The PDK used here is IHP SG13G2 with a modified .lib file: the timing, capacitance and power values were changed, while the .lef, .gds and wire RC files are unchanged. All results below are for the modified .lib, and differ from what the original PDK gives.

## src/rtl/adder_pkg.sv

```systemverilog
`default_nettype none
// ============================================================================
//  Package     : adder_pkg
//  Description : Shared defaults and the stage-record layout for the
//                pipelined ripple-carry adder.
//  Revision    : 1.0 - initial release
// ============================================================================
package adder_pkg;

  // Default operand width and pipeline depth for pipelined_adder
  localparam int ADD_WIDTH_DEF  = 16;
  localparam int ADD_STAGES_DEF = 4;

  // One pipeline slot at the default configuration. The top level keeps the
  // same fields per stage, but each stage trims sum_lo/a_hi/b_hi to the bits it
  // actually carries, so no register bit is dead.
  typedef struct packed {
    logic                     valid;
    logic                     carry;
    logic [ADD_WIDTH_DEF-1:0] sum_lo;
    logic [ADD_WIDTH_DEF-1:0] a_hi;
    logic [ADD_WIDTH_DEF-1:0] b_hi;
  } stage_rec_t;

endpackage
`default_nettype wire

```

## src/rtl/add_chunk.sv

```systemverilog
`default_nettype none
// ============================================================================
//  Module      : add_chunk
//  Description : Combinational CHUNK-bit ripple of full-adder cells.
//  Revision    : 1.0 - initial release
// ============================================================================
module add_chunk #(
  parameter int CHUNK = 4
) (
  input  logic             cin,
  input  logic [CHUNK-1:0] a,
  input  logic [CHUNK-1:0] b,
  output logic [CHUNK-1:0] s,
  output logic             cout
);

  // Ripple the carry LSB to MSB through one full-adder cell per bit
  always_comb begin : p_ripple
    logic w_carry;
    s       = '0;
    w_carry = cin;
    for (int i = 0; i < CHUNK; i++) begin
      s[i]    = a[i] ^ b[i] ^ w_carry;
      w_carry = (a[i] & b[i]) | (w_carry & (a[i] ^ b[i]));
    end
    cout = w_carry;
  end

endmodule
`default_nettype wire

```

## src/rtl/pipelined_adder.sv

```systemverilog
`default_nettype none
// ============================================================================
//  Module      : pipelined_adder
//  Description : Pipelined ripple-carry adder, sum = a + b + cin. WIDTH bits
//                are split into STAGES chunks; each stage adds one chunk and
//                registers the carry for the next. Valid/ready on both sides,
//                backpressure stalls the whole pipe.
//                Optional macro PIPELINED_ADDER_OVF_EN builds the signed
//                overflow register; without it ovf is tied low.
//  Revision    : 1.0 - initial release
// ============================================================================
module pipelined_adder
  import adder_pkg::*;
#(
  parameter int WIDTH  = ADD_WIDTH_DEF,
  parameter int STAGES = ADD_STAGES_DEF
) (
  input  logic             clk,
  input  logic             rst,
  input  logic             in_valid,
  output logic             in_ready,
  input  logic [WIDTH-1:0] a,
  input  logic [WIDTH-1:0] b,
  input  logic             cin,
  output logic             out_valid,
  input  logic             out_ready,
  output logic [WIDTH-1:0] sum,
  output logic             cout,
  output logic             ovf
);

  localparam int c_chunk = WIDTH / STAGES;

  if (WIDTH % STAGES != 0) begin : g_chk_div
    $error("pipelined_adder: WIDTH (%0d) must be a multiple of STAGES (%0d)", WIDTH, STAGES);
  end
  if (STAGES < 1 || STAGES > WIDTH) begin : g_chk_rng
    $error("pipelined_adder: STAGES (%0d) must lie in 1..WIDTH", STAGES);
  end

  // Whole pipe moves together: only a held result at the output can stop it
  logic w_adv;

  // Upper operand bits still waiting to be summed, carried behind stage k
  for (genvar k = 0; k < STAGES - 1; k++) begin : g_hi
    localparam int c_hw = WIDTH - (k + 1) * c_chunk;
    logic [c_hw-1:0] r_a_hi;
    logic [c_hw-1:0] r_b_hi;

    // Forward the untouched high operand bits with each real op
    always_ff @(posedge clk or posedge rst) begin
      if (rst) begin
        r_a_hi <= '0;
        r_b_hi <= '0;
      end else if (w_adv && g_stage[k].w_v_in) begin
        r_a_hi <= g_stage[k].w_a_in[WIDTH-k*c_chunk-1:c_chunk];
        r_b_hi <= g_stage[k].w_b_in[WIDTH-k*c_chunk-1:c_chunk];
      end
    end
  end

  for (genvar k = 0; k < STAGES; k++) begin : g_stage
    localparam int c_aw = WIDTH - k * c_chunk;   // operand bits entering stage k
    localparam int c_sw = (k + 1) * c_chunk;     // sum bits known after stage k

    logic [c_aw-1:0]    w_a_in;
    logic [c_aw-1:0]    w_b_in;
    logic               w_c_in;
    logic               w_v_in;
    logic [c_chunk-1:0] w_s;
    logic               w_co;
    logic [c_sw-1:0]    w_sum_nxt;
    logic               r_valid;
    logic               r_carry;
    logic [c_sw-1:0]    r_sum;

    if (k == 0) begin : g_src
      assign w_a_in    = a;
      assign w_b_in    = b;
      assign w_c_in    = cin;
      assign w_v_in    = in_valid;
      assign w_sum_nxt = w_s;
    end else begin : g_src
      assign w_a_in    = g_hi[k-1].r_a_hi;
      assign w_b_in    = g_hi[k-1].r_b_hi;
      assign w_c_in    = g_stage[k-1].r_carry;
      assign w_v_in    = g_stage[k-1].r_valid;
      assign w_sum_nxt = {w_s, g_stage[k-1].r_sum};
    end

    add_chunk #(
      .CHUNK (c_chunk)
    ) u_add (
      .cin  (w_c_in),
      .a    (w_a_in[c_chunk-1:0]),
      .b    (w_b_in[c_chunk-1:0]),
      .s    (w_s),
      .cout (w_co)
    );

    // Slot valid shifts on every advance so bubbles travel as empty slots
    always_ff @(posedge clk or posedge rst) begin
      if (rst) begin
        r_valid <= 1'b0;
      end else if (w_adv) begin
        r_valid <= w_v_in;
      end
    end

    // Carry and partial sum load only for real ops; bubbles leave them as-is
    always_ff @(posedge clk or posedge rst) begin
      if (rst) begin
        r_carry <= 1'b0;
        r_sum   <= '0;
      end else if (w_adv && w_v_in) begin
        r_carry <= w_co;
        r_sum   <= w_sum_nxt;
      end
    end
  end

  assign w_adv     = ~g_stage[STAGES-1].r_valid | out_ready;
  assign in_ready  = w_adv;
  assign out_valid = g_stage[STAGES-1].r_valid;
  assign sum       = g_stage[STAGES-1].r_sum;
  assign cout      = g_stage[STAGES-1].r_carry;

`ifdef PIPELINED_ADDER_OVF_EN
  logic r_ovf;
  logic w_ovf_nxt;

  // Top chunk holds both operand sign bits and the result sign bit
  assign w_ovf_nxt = (g_stage[STAGES-1].w_a_in[c_chunk-1] == g_stage[STAGES-1].w_b_in[c_chunk-1]) &
                     (g_stage[STAGES-1].w_s[c_chunk-1]    != g_stage[STAGES-1].w_a_in[c_chunk-1]);

  // Overflow flag travels with the final stage so it is valid with out_valid
  always_ff @(posedge clk or posedge rst) begin
    if (rst) begin
      r_ovf <= 1'b0;
    end else if (w_adv && g_stage[STAGES-1].w_v_in) begin
      r_ovf <= w_ovf_nxt;
    end
  end

  assign ovf = r_ovf;
`else
  assign ovf = 1'b0;
`endif

endmodule
`default_nettype wire

```

## config.mk

```make
export PLATFORM = ihp-sg13g2
export DESIGN_NAME = pipelined_adder
export DESIGN_NICKNAME = d
export VERILOG_FILES = /design/src/rtl/adder_pkg.sv /design/src/rtl/add_chunk.sv /design/src/rtl/pipelined_adder.sv
export SDC_FILE = /design/constraint.sdc
export NUM_CORES = 1
export LEC_CHECK = 0
export BUFFER_PORTS_ARGS = -buffer_cell sg13g2_buf_4
export CAP_MARGIN = 15
export CORE_UTILIZATION = 57
export DETAILED_ROUTE_END_ITERATION = 12
export HOLD_SLACK_MARGIN = 0.06
export LIB_FILES = /design/modified/sg13g2_stdcell_typ_1p20V_25C.lib
export PLACE_DENSITY = 0.79
export SLEW_MARGIN = 20
export SYNTH_ARGS = -nofsm -noshare
export SYNTH_HDL_FRONTEND = slang
export SYNTH_SLANG_ARGS = --single-unit
```

## constraint.sdc

```tcl
create_clock -name clk -period 3.4 [get_ports clk]
set_input_delay 0.17 -clock clk [delete_from_list [all_inputs] [get_ports clk]]
set_output_delay 0.17 -clock clk [all_outputs]
set_load 0.02 [all_outputs]
```

## ihp-sg13g2_excerpts/config.mk

```make
# Some lines of ihp-sg13g2/config.mk
# A value set with ?= is a default, which the design's own settings replace.
export DONT_USE_CELLS += \
sg13g2_lgcp_1 \
sg13g2_sighold \
sg13g2_slgcp_1 \
sg13g2_dfrbp_2
export CORE_MARGIN ?= 17.5
export PLACE_DENSITY ?= 0.65
export MIN_ROUTING_LAYER    ?= Metal2
export MAX_ROUTING_LAYER    ?= Metal5
```

## ihp-sg13g2_excerpts/tech.lef

```lef
# Some lines of ihp-sg13g2/lef/sg13g2_tech.lef
LAYER Metal1
  TYPE ROUTING ;
  DIRECTION HORIZONTAL ;
  PITCH 0.42 ;
  WIDTH 0.16 ;
END Metal1
LAYER Metal2
  TYPE ROUTING ;
  DIRECTION VERTICAL ;
  PITCH 0.48 ;
  WIDTH 0.20 ;
END Metal2
LAYER Metal3
  TYPE ROUTING ;
  DIRECTION HORIZONTAL ;
  PITCH 0.42 ;
  WIDTH 0.20 ;
END Metal3
LAYER Metal4
  TYPE ROUTING ;
  DIRECTION VERTICAL ;
  PITCH 0.48 ;
  WIDTH 0.20 ;
END Metal4
LAYER Metal5
  TYPE ROUTING ;
  DIRECTION HORIZONTAL ;
  PITCH 0.42 ;
  WIDTH 0.20 ;
END Metal5
# Some lines of ihp-sg13g2/lef/sg13g2_stdcell.lef
SITE CoreSite
  CLASS CORE ;
  SIZE 0.48 BY 3.78 ;
END CoreSite
```

## ihp-sg13g2_excerpts/setRC.tcl

```tcl
# Some lines of ihp-sg13g2/setRC.tcl
# kohm/um and pF/um, for estimates until the routed wires are extracted.
set_layer_rc -layer Metal2 -resistance 2.53519E-03 -capacitance 1.69121E-04
set_layer_rc -layer Metal3 -resistance 1.54329E-03 -capacitance 1.82832E-04
set_layer_rc -layer Metal4 -resistance 6.31424E-04 -capacitance 1.66454E-04
set_layer_rc -layer Metal5 -resistance 6.84051E-04 -capacitance 8.57431E-05
set_wire_rc -signal -resistance 2.07259E-03 -capacitance 1.73072E-04
set_wire_rc -clock -resistance 2.48603E-03 -capacitance 1.44812E-04
```

## ihp-sg13g2_excerpts/modified/cells.lib

```liberty
/* modified .lib: these are not the original PDK's values */
/* Excerpt of the modified library that the flow read. Cells: for some kinds of gate, the type with
   the most instances after synthesis. Some cells of the worst setup path after layout are included.
   Delay tables are given for some arcs of that path, cut to the rows and columns near its slews and
   loads. Where several tables fit an arc's edges, the slowest sets its delay; tables that set no
   delay on this path are left out. The other tables are samples, cut to their first index points.
   Everything else is left out. */
/* /design/modified/sg13g2_stdcell_typ_1p20V_25C.lib (modified) */
library (sg13g2_stdcell_typ_1p20V_25C) {
  delay_model : table_lookup;
  capacitive_load_unit (1,pf);
  leakage_power_unit : "1pW";
  time_unit : "1ns";
  voltage_unit : "1V";
  nom_voltage : 1.2;
  power_lut_template (POWER_7x7ds1) {
    variable_1 : input_transition_time;
    variable_2 : total_output_net_capacitance;
  }
  lu_table_template (TIMING_DELAY_7x7ds1) {
    variable_1 : input_net_transition;
    variable_2 : total_output_net_capacitance;
  }
  power_lut_template (passive_POWER_7x1ds1) {
    variable_1 : input_transition_time;
  }
  cell (sg13g2_a21oi_1) {
    area : 9.072;
    cell_leakage_power : 101.885;
    pin (Y) {
      direction : "output";
      function : "!((A1*A2)+B1)";
      timing () {
        related_pin : "A1";
        timing_sense : negative_unate;
        timing_type : combinational;
        cell_rise (TIMING_DELAY_7x7ds1) {
          index_1 ("0.0186, 0.0966, 0.174");
          index_2 ("0.001, 0.0234, 0.039");
          values ( \
            "0.0769327, 0.293073, 0.440727", \
            "0.119142, 0.346306, 0.494655", \
            "0.142248, 0.391061, 0.541298" \
          );
        }
      }
    }
    pin (A1) {
      direction : "input";
      capacitance : 0.00340573;
      rise_capacitance : 0.00337409;
      fall_capacitance : 0.00343737;
    }
    pin (A2) {
      direction : "input";
      capacitance : 0.00344592;
      rise_capacitance : 0.00349828;
      fall_capacitance : 0.00339357;
    }
    pin (B1) {
      direction : "input";
      capacitance : 0.00325247;
      rise_capacitance : 0.00333214;
      fall_capacitance : 0.0031728;
    }
  }
  cell (sg13g2_and2_1) {
    area : 9.072;
    cell_leakage_power : 162.38;
    pin (X) {
      direction : "output";
      function : "(A*B)";
      timing () {
        related_pin : "A";
        timing_sense : positive_unate;
        timing_type : combinational;
        cell_rise (TIMING_DELAY_7x7ds1) {
          index_1 ("0.0186, 0.0966");
          index_2 ("0.001, 0.0234");
          values ( \
            "0.108728, 0.221534", \
            "0.161519, 0.275922" \
          );
        }
      }
    }
    pin (A) {
      direction : "input";
      capacitance : 0.00284767;
      rise_capacitance : 0.00284969;
      fall_capacitance : 0.00284563;
    }
    pin (B) {
      direction : "input";
      capacitance : 0.00284045;
      rise_capacitance : 0.00290024;
      fall_capacitance : 0.00278067;
    }
  }
  cell (sg13g2_buf_1) {
    area : 7.2576;
    pin (X) {
      direction : "output";
      function : "A";
      timing () {
        related_pin : "A";
        timing_sense : positive_unate;
        timing_type : combinational;
        cell_fall (TIMING_DELAY_7x7ds1) {
          index_1 ("0.0966, 0.174");
          index_2 ("0.0234, 0.039, 0.0648");
          values ( \
            "0.157771, 0.196564, 0.260323", \
            "0.181445, 0.220359, 0.284288" \
          );
        }
      }
    }
    pin (A) {
      direction : "input";
      capacitance : 0.00205968;
      rise_capacitance : 0.00208638;
      fall_capacitance : 0.00203299;
    }
  }
  cell (sg13g2_buf_8) {
    area : 23.5872;
    cell_leakage_power : 997.474;
    pin (X) {
      direction : "output";
      function : "A";
    }
    pin (A) {
      direction : "input";
      capacitance : 0.00779486;
      rise_capacitance : 0.00792505;
      fall_capacitance : 0.00766468;
    }
  }
  cell (sg13g2_dfrbpq_1) {
    area : 48.9888;
    cell_leakage_power : 474.78;
    pin (Q) {
      direction : "output";
      function : "IQ";
      timing () {
        related_pin : "CLK";
        timing_sense : non_unate;
        timing_type : rising_edge;
        cell_rise (TIMING_DELAY_7x7ds1) {
          index_1 ("0.0186, 0.0966");
          index_2 ("0.001, 0.0234");
          values ( \
            "0.286051, 0.405447", \
            "0.354806, 0.475255" \
          );
        }
      }
    }
    pin (CLK) {
      direction : "input";
      capacitance : 0.00332362;
      rise_capacitance : 0.00356322;
      fall_capacitance : 0.00304408;
      internal_power () {
        rise_power (passive_POWER_7x1ds1) {
          index_1 ("0.0186, 0.0966, 0.174");
          values ( \
            "0.0113782, 0.0109803, 0.0110075" \
          );
        }
      }
    }
    pin (D) {
      direction : "input";
      capacitance : 0.00170354;
      rise_capacitance : 0.00169144;
      fall_capacitance : 0.00171566;
    }
    pin (RESET_B) {
      direction : "input";
      capacitance : 0.00610399;
      rise_capacitance : 0.00611591;
      fall_capacitance : 0.00609406;
    }
    ff (IQ,IQN) {
      clear : "RESET_B'";
      clocked_on : "CLK";
      next_state : "D";
    }
  }
  cell (sg13g2_inv_1) {
    area : 5.4432;
    cell_leakage_power : 54.8128;
    pin (Y) {
      direction : "output";
      function : "!(A)";
    }
    pin (A) {
      direction : "input";
      capacitance : 0.00306817;
      rise_capacitance : 0.00312354;
      fall_capacitance : 0.00301281;
    }
  }
  cell (sg13g2_inv_2) {
    area : 7.2576;
    pin (Y) {
      direction : "output";
      function : "!(A)";
      timing () {
        related_pin : "A";
        timing_sense : negative_unate;
        timing_type : combinational;
        cell_fall (TIMING_DELAY_7x7ds1) {
          index_1 ("0.174, 0.3294");
          index_2 ("0.001, 0.0468, 0.078");
          values ( \
            "0.0463992, 0.163285, 0.211261", \
            "0.0582474, 0.218026, 0.279734" \
          );
        }
      }
    }
    pin (A) {
      direction : "input";
      capacitance : 0.00607212;
      rise_capacitance : 0.00618075;
      fall_capacitance : 0.00596348;
    }
  }
  cell (sg13g2_mux2_1) {
    area : 18.144;
    cell_leakage_power : 295.607;
    pin (X) {
      direction : "output";
      function : "(!S*A0)+(S*A1)";
      timing () {
        related_pin : "S";
        timing_sense : negative_unate;
        timing_type : combinational;
        when : "(A0 * !A1)";
        cell_fall (TIMING_DELAY_7x7ds1) {
          index_1 ("0.174, 0.3294, 0.6408");
          index_2 ("0.001, 0.0234, 0.039");
          values ( \
            "0.324687, 0.435377, 0.496526", \
            "0.375954, 0.486802, 0.547782", \
            "0.450941, 0.561829, 0.622969" \
          );
        }
      }
      internal_power () {
        related_pin : "S";
        rise_power (POWER_7x7ds1) {
          index_1 ("0.0186, 0.0966");
          index_2 ("0.001, 0.0234");
          values ( \
            "0.00653527, 0.00680931", \
            "0.00646951, 0.00672965" \
          );
        }
      }
    }
    pin (A0) {
      direction : "input";
      capacitance : 0.00261372;
      rise_capacitance : 0.00265363;
      fall_capacitance : 0.0025738;
    }
    pin (A1) {
      direction : "input";
      capacitance : 0.00271153;
      rise_capacitance : 0.00275129;
      fall_capacitance : 0.00267178;
    }
    pin (S) {
      direction : "input";
      capacitance : 0.00474729;
      rise_capacitance : 0.00479079;
      fall_capacitance : 0.00470379;
    }
  }
  cell (sg13g2_nand2_1) {
    area : 7.2576;
    cell_leakage_power : 141.367;
    pin (Y) {
      direction : "output";
      function : "!(A*B)";
    }
    pin (A) {
      direction : "input";
      capacitance : 0.00297251;
      rise_capacitance : 0.00301547;
      fall_capacitance : 0.00292955;
    }
    pin (B) {
      direction : "input";
      capacitance : 0.00306746;
      rise_capacitance : 0.00318891;
      fall_capacitance : 0.00294601;
    }
  }
  cell (sg13g2_nand2_2) {
    area : 10.8864;
    pin (Y) {
      direction : "output";
      function : "!(A*B)";
      timing () {
        related_pin : "B";
        timing_sense : negative_unate;
        timing_type : combinational;
        cell_rise (TIMING_DELAY_7x7ds1) {
          index_1 ("0.0966, 0.174");
          index_2 ("0.001, 0.0468");
          values ( \
            "0.0619413, 0.16955", \
            "0.0777232, 0.213418" \
          );
        }
      }
    }
    pin (A) {
      direction : "input";
      capacitance : 0.00575937;
      rise_capacitance : 0.00585475;
      fall_capacitance : 0.005664;
    }
    pin (B) {
      direction : "input";
      capacitance : 0.00588452;
      rise_capacitance : 0.00613088;
      fall_capacitance : 0.00563817;
    }
  }
  cell (sg13g2_nor2_1) {
    area : 7.2576;
    cell_leakage_power : 95.362;
    pin (Y) {
      direction : "output";
      function : "!(A+B)";
    }
    pin (A) {
      direction : "input";
      capacitance : 0.0040137;
      rise_capacitance : 0.00397608;
      fall_capacitance : 0.00405132;
    }
    pin (B) {
      direction : "input";
      capacitance : 0.00385316;
      rise_capacitance : 0.00395046;
      fall_capacitance : 0.00375585;
    }
  }
  cell (sg13g2_nor2b_1) {
    area : 9.072;
    pin (Y) {
      direction : "output";
      function : "!(A+!B_N)";
      timing () {
        related_pin : "B_N";
        timing_sense : positive_unate;
        timing_type : combinational;
        cell_rise (TIMING_DELAY_7x7ds1) {
          index_1 ("0.0186, 0.0966");
          index_2 ("0.001, 0.0234");
          values ( \
            "0.122214, 0.345438", \
            "0.179229, 0.402874" \
          );
        }
      }
    }
    pin (A) {
      direction : "input";
      capacitance : 0.00385899;
      rise_capacitance : 0.00395654;
      fall_capacitance : 0.00376145;
    }
    pin (B_N) {
      direction : "input";
      capacitance : 0.00299103;
      rise_capacitance : 0.00303089;
      fall_capacitance : 0.00295118;
    }
  }
  cell (sg13g2_o21ai_1) {
    area : 9.072;
    cell_leakage_power : 155.767;
    pin (Y) {
      direction : "output";
      function : "!((A1+A2)*B1)";
      timing () {
        related_pin : "A1";
        timing_sense : negative_unate;
        timing_type : combinational;
        cell_rise (TIMING_DELAY_7x7ds1) {
          index_1 ("0.0186, 0.0966, 0.174");
          index_2 ("0.001, 0.0234");
          values ( \
            "0.0675099, 0.225863", \
            "0.0963018, 0.258592", \
            "0.115023, 0.286603" \
          );
        }
      }
    }
    pin (A1) {
      direction : "input";
      capacitance : 0.00414701;
      rise_capacitance : 0.00426094;
      fall_capacitance : 0.00403307;
    }
    pin (A2) {
      direction : "input";
      capacitance : 0.00410894;
      rise_capacitance : 0.00433887;
      fall_capacitance : 0.003879;
    }
    pin (B1) {
      direction : "input";
      capacitance : 0.00394784;
      rise_capacitance : 0.00405853;
      fall_capacitance : 0.00383716;
    }
  }
  cell (sg13g2_or2_1) {
    area : 9.072;
    cell_leakage_power : 105.703;
    pin (X) {
      direction : "output";
      function : "(A+B)";
      timing () {
        related_pin : "A";
        timing_sense : positive_unate;
        timing_type : combinational;
        cell_rise (TIMING_DELAY_7x7ds1) {
          index_1 ("0.0186, 0.0966");
          index_2 ("0.001, 0.0234, 0.039");
          values ( \
            "0.077786, 0.168831, 0.228768", \
            "0.129072, 0.220839, 0.280849" \
          );
        }
      }
    }
    pin (A) {
      direction : "input";
      capacitance : 0.0021725;
      rise_capacitance : 0.00216418;
      fall_capacitance : 0.00218081;
    }
    pin (B) {
      direction : "input";
      capacitance : 0.00202147;
      rise_capacitance : 0.00206708;
      fall_capacitance : 0.00197584;
    }
  }
  cell (sg13g2_tielo) {
    area : 7.2576;
    cell_leakage_power : 67.1037;
    pin (L_LO) {
      direction : "output";
      function : "0";
    }
  }
  cell (sg13g2_xnor2_1) {
    area : 14.5152;
    cell_leakage_power : 307.732;
    pin (Y) {
      direction : "output";
      function : "!(A^B)";
      timing () {
        related_pin : "A";
        timing_sense : non_unate;
        timing_type : combinational;
        cell_rise (TIMING_DELAY_7x7ds1) {
          index_1 ("0.0186, 0.0966");
          index_2 ("0.001, 0.0234, 0.039");
          values ( \
            "0.0685391, 0.234883, 0.348197", \
            "0.103242, 0.275415, 0.389188" \
          );
        }
      }
      internal_power () {
        related_pin : "B";
        rise_power (POWER_7x7ds1) {
          index_1 ("0.0186, 0.0966, 0.174");
          index_2 ("0.001, 0.0234");
          values ( \
            "0.00930695, 0.00926827", \
            "0.00891244, 0.00909689", \
            "0.00891897, 0.0091132" \
          );
        }
      }
    }
    pin (A) {
      direction : "input";
      capacitance : 0.00517205;
      rise_capacitance : 0.00520258;
      fall_capacitance : 0.00514151;
    }
    pin (B) {
      direction : "input";
      capacitance : 0.00468125;
      rise_capacitance : 0.00470084;
      fall_capacitance : 0.00466165;
    }
  }
}
```

# results with the modified .lib
======== Yosys cells after proc, flatten, opt, wreduce, memory -nomap -nowiden ========
Cells that the tools add are included.
storage, ports and cells
  flip-flop bits (word level) ............. 96
  input bits .............................. 37
  output and inout port bits .............. 20
  word-level logic and storage cells ...... 104
cells by class
  bitwise logic cells ..................... 82
  reduce and logical (&&, ||, !) cells .... 4
operator list
  operator           count
  bitwise AND 1 bit  32
  bitwise XOR 1 bit  32
  OR 1 bit           17
  logical AND 1 bit  4
  inverter 1 bit     1

======== Longest topological paths before layout ========
  depth in word-level cells ............... 9
  depth in mapped cells ................... 7
  mapped depth without buffers ............ 6

======== Hierarchy ========
A second synthesis with hierarchy kept.
unflattened totals
  cell total of the unflattened synthesis .. 300
  area, all modules ....................... 7,622.1 um^2
by module, submodules not included
  module           instances  cells an instance  area each (um^2)  sequential area each (um^2)
  pipelined_adder  1          212                6,664.3           4,702.9
  add_chunk        4          22                 239.5             0.0

======== Worst setup path before layout ========
No wires, ideal clock.
  path type ............................... flip-flop to flip-flop
  from .................................... register g_stage[3].r_valid (netlist: out_valid)
  to ...................................... register g_hi[1].r_a_hi[0]
  library setup time ...................... 0.245 ns
  arrival time ............................ 1.398 ns
  data required time ...................... 3.155 ns
  slack ................................... 1.758 ns
  cell stages (with the launch flop) ...... 6
  path buffers ............................ 1
  period minus slack after synthesis ...... 1.642 ns
  cell sequence ........................... dfrbpq_1 -> nor2b_1 -> inv_2 -> nand2_2 -> buf_4 -> mux2_2
between the ends
  word-level cells in the longest chain between the ends .. 3
ends and longest elaborated chain
  what                      line                    RTL
  start: declaration        pipelined_adder.sv:73   logic r_valid;
  start signal: assignment  pipelined_adder.sv:106  r_valid <= w_v_in;
  inverter 1 bit            pipelined_adder.sv:122  assign w_adv = ~g_stage[STAGES-1].r_valid | out_ready;
  OR 1 bit                  pipelined_adder.sv:122
  logical AND 1 bit         pipelined_adder.sv:55   end else if (w_adv && g_stage[k].w_v_in) begin
  end signal: assignment    pipelined_adder.sv:56   r_a_hi <= g_stage[k].w_a_in[WIDTH-k*c_chunk-1:c_chunk];
  end: declaration          pipelined_adder.sv:47   logic [c_hw-1:0] r_a_hi;
No other way between the ends.
A chain may end at the register's enable or synchronous reset.

======== Worst setup path in the final report ========
  from .................................... register g_stage[3].r_valid (netlist: out_valid)
  to ...................................... register g_hi[2].r_a_hi[1]
between the ends
  word-level cells in the longest chain between the ends .. 3
ends and longest elaborated chain
  what                    line
  inverter 1 bit          pipelined_adder.sv:122
  OR 1 bit                pipelined_adder.sv:122
  logical AND 1 bit       pipelined_adder.sv:55
  end signal: assignment  pipelined_adder.sv:56
  end: declaration        pipelined_adder.sv:47
No other way between the ends.

======== The excerpt's cells in the synthesized netlist ========
instances and area
  cell                           count  area (um^2)
  dfrbpq_1                       96     4,702.9
  mux2_1                         75     1,360.8
  nand2_1                        29     210.5
  o21ai_1                        28     254.0
  xnor2_1                        20     290.3
  nor2_1                         11     79.8
  a21oi_1                        9      81.6
  inv_1                          8      43.5
  buf_8                          7      165.1
  buf_1                          6      43.5
  or2_1                          5      45.4
  nand2_2                        3      32.7
  and2_1                         2      18.1
  nor2b_1                        1      9.1
  inv_2                          1      7.3
  tielo                          1      7.3
  types not in the excerpt (12)  48     598.6
  all cells                      350    7,950.5

======== Cell delays on the worst setup path of the routed design ========
With extracted wires. A load is pins plus wire; the timer also models wire resistance, so a delay can differ from the table's value at that load.
start of the path
  path type ............................... flip-flop to flip-flop
  launch clock arrival .................... 0.3682 ns
arcs
  cell      arc       edges         wire delay to the input (ns)  slew at the input (ns)  load capacitance (pF)  cell delay (ns)  arrival at the output (ns)
  dfrbpq_1  CLK -> Q  rise -> rise  0.0000                        0.0400                  0.0084                 0.3443           0.7125
  nor2b_1   B_N -> Y  rise -> rise  0.0000                        0.0803                  0.0173                 0.3304           1.0429
  inv_2     A -> Y    rise -> fall  0.0001                        0.2710                  0.0398                 0.1749           1.2179
  buf_1     A -> X    fall -> fall  0.0002                        0.1432                  0.0321                 0.1935           1.4116
  nand2_2   B -> Y    fall -> rise  0.0003                        0.1176                  0.0194                 0.1125           1.5244
  buf_1     A -> X    rise -> rise  0.0000                        0.0848                  0.0334                 0.1908           1.7152
  buf_1     A -> X    rise -> rise  0.0004                        0.1574                  0.0442                 0.2489           1.9645
  mux2_1    S -> X    rise -> fall  0.0003                        0.2057                  0.0026                 0.3433           2.3081
end of the path
  arrival time ............................ 2.3081 ns
  data required time ...................... 3.5413 ns
  slack ................................... 1.2332 ns

# results with the modified .lib
==> results.txt <==
Pin slew with the least headroom to its limit -> 0.296 ns
LEAKAGE -> 395 nW
DIE HEIGHT -> 153 um
WP data arrival -> 2.31 ns
Final net count -> 474
Antenna diode count -> 0
First-pass GRT wire length -> 17,800 um
CP Capture Type -> register
Count of cell types in the netlist -> 28
CTS tree -> built
Clock slew at reported path FFs -> 0.04 ns
CP Class -> reg2reg
Peak supply drop -> 4.81 mV
Synth Register Bits -> 96
Post-synthesis cell area -> 0.00795 mm^2
Fmax -> 462 MHz
Placer Congestion -> 0.469
Most used cell along the critical path -> buf_1
Post-synth top area share -> 0.592
Cts repair resizes -> 0
Max-fanout violation count -> 1
Cell taking the most area after synthesis -> dfrbpq_1
Core Area -> 0.0133 mm^2
Synth-to-layout area growth -> 14.4%
Max-Cap Viols -> 0
HP Class -> in2reg
Final Hold Viols -> 0
Metal4 wire length -> 132 um
CTS Buffer Depth -> 2
I/O Buffers -> 55
Filler cell count -> 576
CP peak stage delay -> 0.34 ns
Post-route setup TNS -> 0 ns
CP Launch Type -> register
Status -> complete, but fails checks
Seq/Total Area, Yosys -> 0.592
Gr usage total -> 0.0674
RSZ-0062 raised after global routing -> no
Setup ws final -> 1.23 ns
Hold-fix buffers, CTS -> 0
Total CTS buffers -> 17
GR Overflow Total -> 0
Buffers & Inverters on Critical Path -> 4
Final Cycle Share -> 0.637
Net Count, Synth -> 387
Proportion of layout cells with a drive suffix above 1 -> 0.186
Die area -> 0.0234 mm^2
Cells after Synth -> 350
Critical-path cell list -> nor2b_1 > inv_2 > buf_1 > nand2_2 > buf_1 > buf_1 > mux2_1
Failing checks -> max-fanout violations
Setup violators final -> 0
Vias per Instance -> 6.00
WL/cell -> 24.6 um
H-tree depth -> 4
# IOs -> 57
# Taps -> 0
Final non-filler cell total -> 435
Post-CTS setup buffer count -> 0
Most numerous cell in the Yosys netlist -> dfrbpq_1
TritonRoute pass-1 iters -> 4
Initial antenna violation count -> 0
Max-slew violations -> 0
Largest net degree at the start of global routing -> 17
Tmin final -> 2.17 ns
Synth area leaders -> dfrbpq_1, mux2_1, xnor2_1
Ys flop type -> dfrbpq_1
Power Density -> 443 mW/mm^2
Worst-Skew Late Latency -> 0.37 ns
# clock sinks -> 96
Min Hold Slack -> 0.102 ns
Yosys warns -> 1
Antenna-violating nets left -> 0
Via count -> 2,608
Vias in the first global route -> 2,856
Clock skew -> 0.00272 ns
DRC viols -> 0
Syn Area/Cell -> 22.7 um^2
Most common library cells after synthesis -> dfrbpq_1, mux2_1, nand2_1
1st-iter DRT viols -> 116
Root buffer cell -> buf_4
Wire length on Metal3 -> 4730 um
Die W -> 153 um
DRT Wirelength -> 10,700 um
Placed cell count -> 418
Number of core rows -> 30
Kind of cell adding the most delay to the critical path -> buffers and inverters
Starting density of the core -> 0.596
CP required -> 3.54 ns
Metal2 Wirelength -> 5840 um
HPWL after detailed placement -> 8410 um
Worst path slowest cell -> dfrbpq_1
Top routing layer used -> Metal4
Dpl ws -> 1.27 ns
Critical Path Fanout Max -> 8
Slew HR -> 0.882
worst paths after layout:
kind,startpoint,end,slack (ns),cells past startpoint
setup / recovery,out_valid,g_hi[2].r_a_hi[1],1.23,7
hold / removal,b[4],g_hi[0].r_b_hi[0],0.10,2
setup reg to reg,out_valid,g_hi[2].r_a_hi[1],1.23,7
hold reg to reg,g_stage[0].r_sum[0],g_stage[0].r_sum[0],0.50,2
max in group asynchronous,rst,sum[12],2.20,5
min in group asynchronous,rst,g_stage[1].r_sum[5],0.24,2
report_power, final:
part | switching (mW) | internal [mW]
clock network | 0.276 | 0.256
registers | 0.239 | 2.26
logic | 0.475 | 0.516
logic make-up (layout without fill, tap and decap cells):
group / Yosys count / in the layout / share of synthesized area
AND/OR/NAND/NOR: 69 / 69 / 0.0733
other: 1 / 1 / 0.000913
AO/OA/AOI/OAI: 53 / 53 / 0.0678
multiplexers: 76 / 76 / 0.174
flip-flops: 96 / 96 / 0.592
XOR/XNOR: 30 / 30 / 0.0548
buffers and inverters: 25 / 110 / 0.0381
sequential cells by signal, summed over array words and instances, names as in the netlist:
register,flops
cout,1
g_hi.r_a_hi,24
g_hi.r_b_hi,24
g_stage.r_carry,3
g_stage.r_sum,24
g_stage.r_valid,3
out_valid,1
sum,16
cell type report:
type	instances	area [um^2]	share of cell area
Timing Repair Buffer	84	1010	0.111
Clock buffer	17	392	0.0431
Tie cell	1	7.26	0.000798
Inverter	9	50.8	0.00558
Multi-Input combinational cell	228	2940	0.323
Sequential cell	96	4700	0.517
layout by cell type (no fill, tap or decap), types with 2 or more instances in the layout:
cell type  synthesis  routed
dfrbpq_1          96      96
mux2_1            75      75
buf_4              3      56
nand2_1           29      29
buf_1              6      29
o21ai_1           28      28
xnor2_1           20      20
buf_8              7      16
nor2_1            11      11
xor2_1            10      10
a21oi_1            9       9
a21o_1             8       8
inv_1              8       8
nand3_1            8       8
or2_1              5       5
nor3_1             4       4
a22oi_1            4       4
nand2_2            3       3
nand4_1            3       3
a21oi_2            2       2
nor3_2             2       2
and2_1             2       2
a221oi_1           2       2
layer usage:
layer	global-route usage	up-vias
Metal1	-	1466
Metal2	0.170	1116
Metal3	0.107	26
Metal4	0	0
Metal5	0	-
per-stage QoR:
step | power (mW) | cell area [um^2] | utilization
after detailed placement | 3.53 | 8710 | 0.653
after global routing | 4.26 | 9100 | 0.682
after CTS | 4.07 | 9100 | 0.682
after floorplan | 3.28 | 7950 | -
final | 4.03 | 9100 | 0.682
after global placement | 3.49 | 8710 | 0.653
Power figures use the tool's default switching activity.
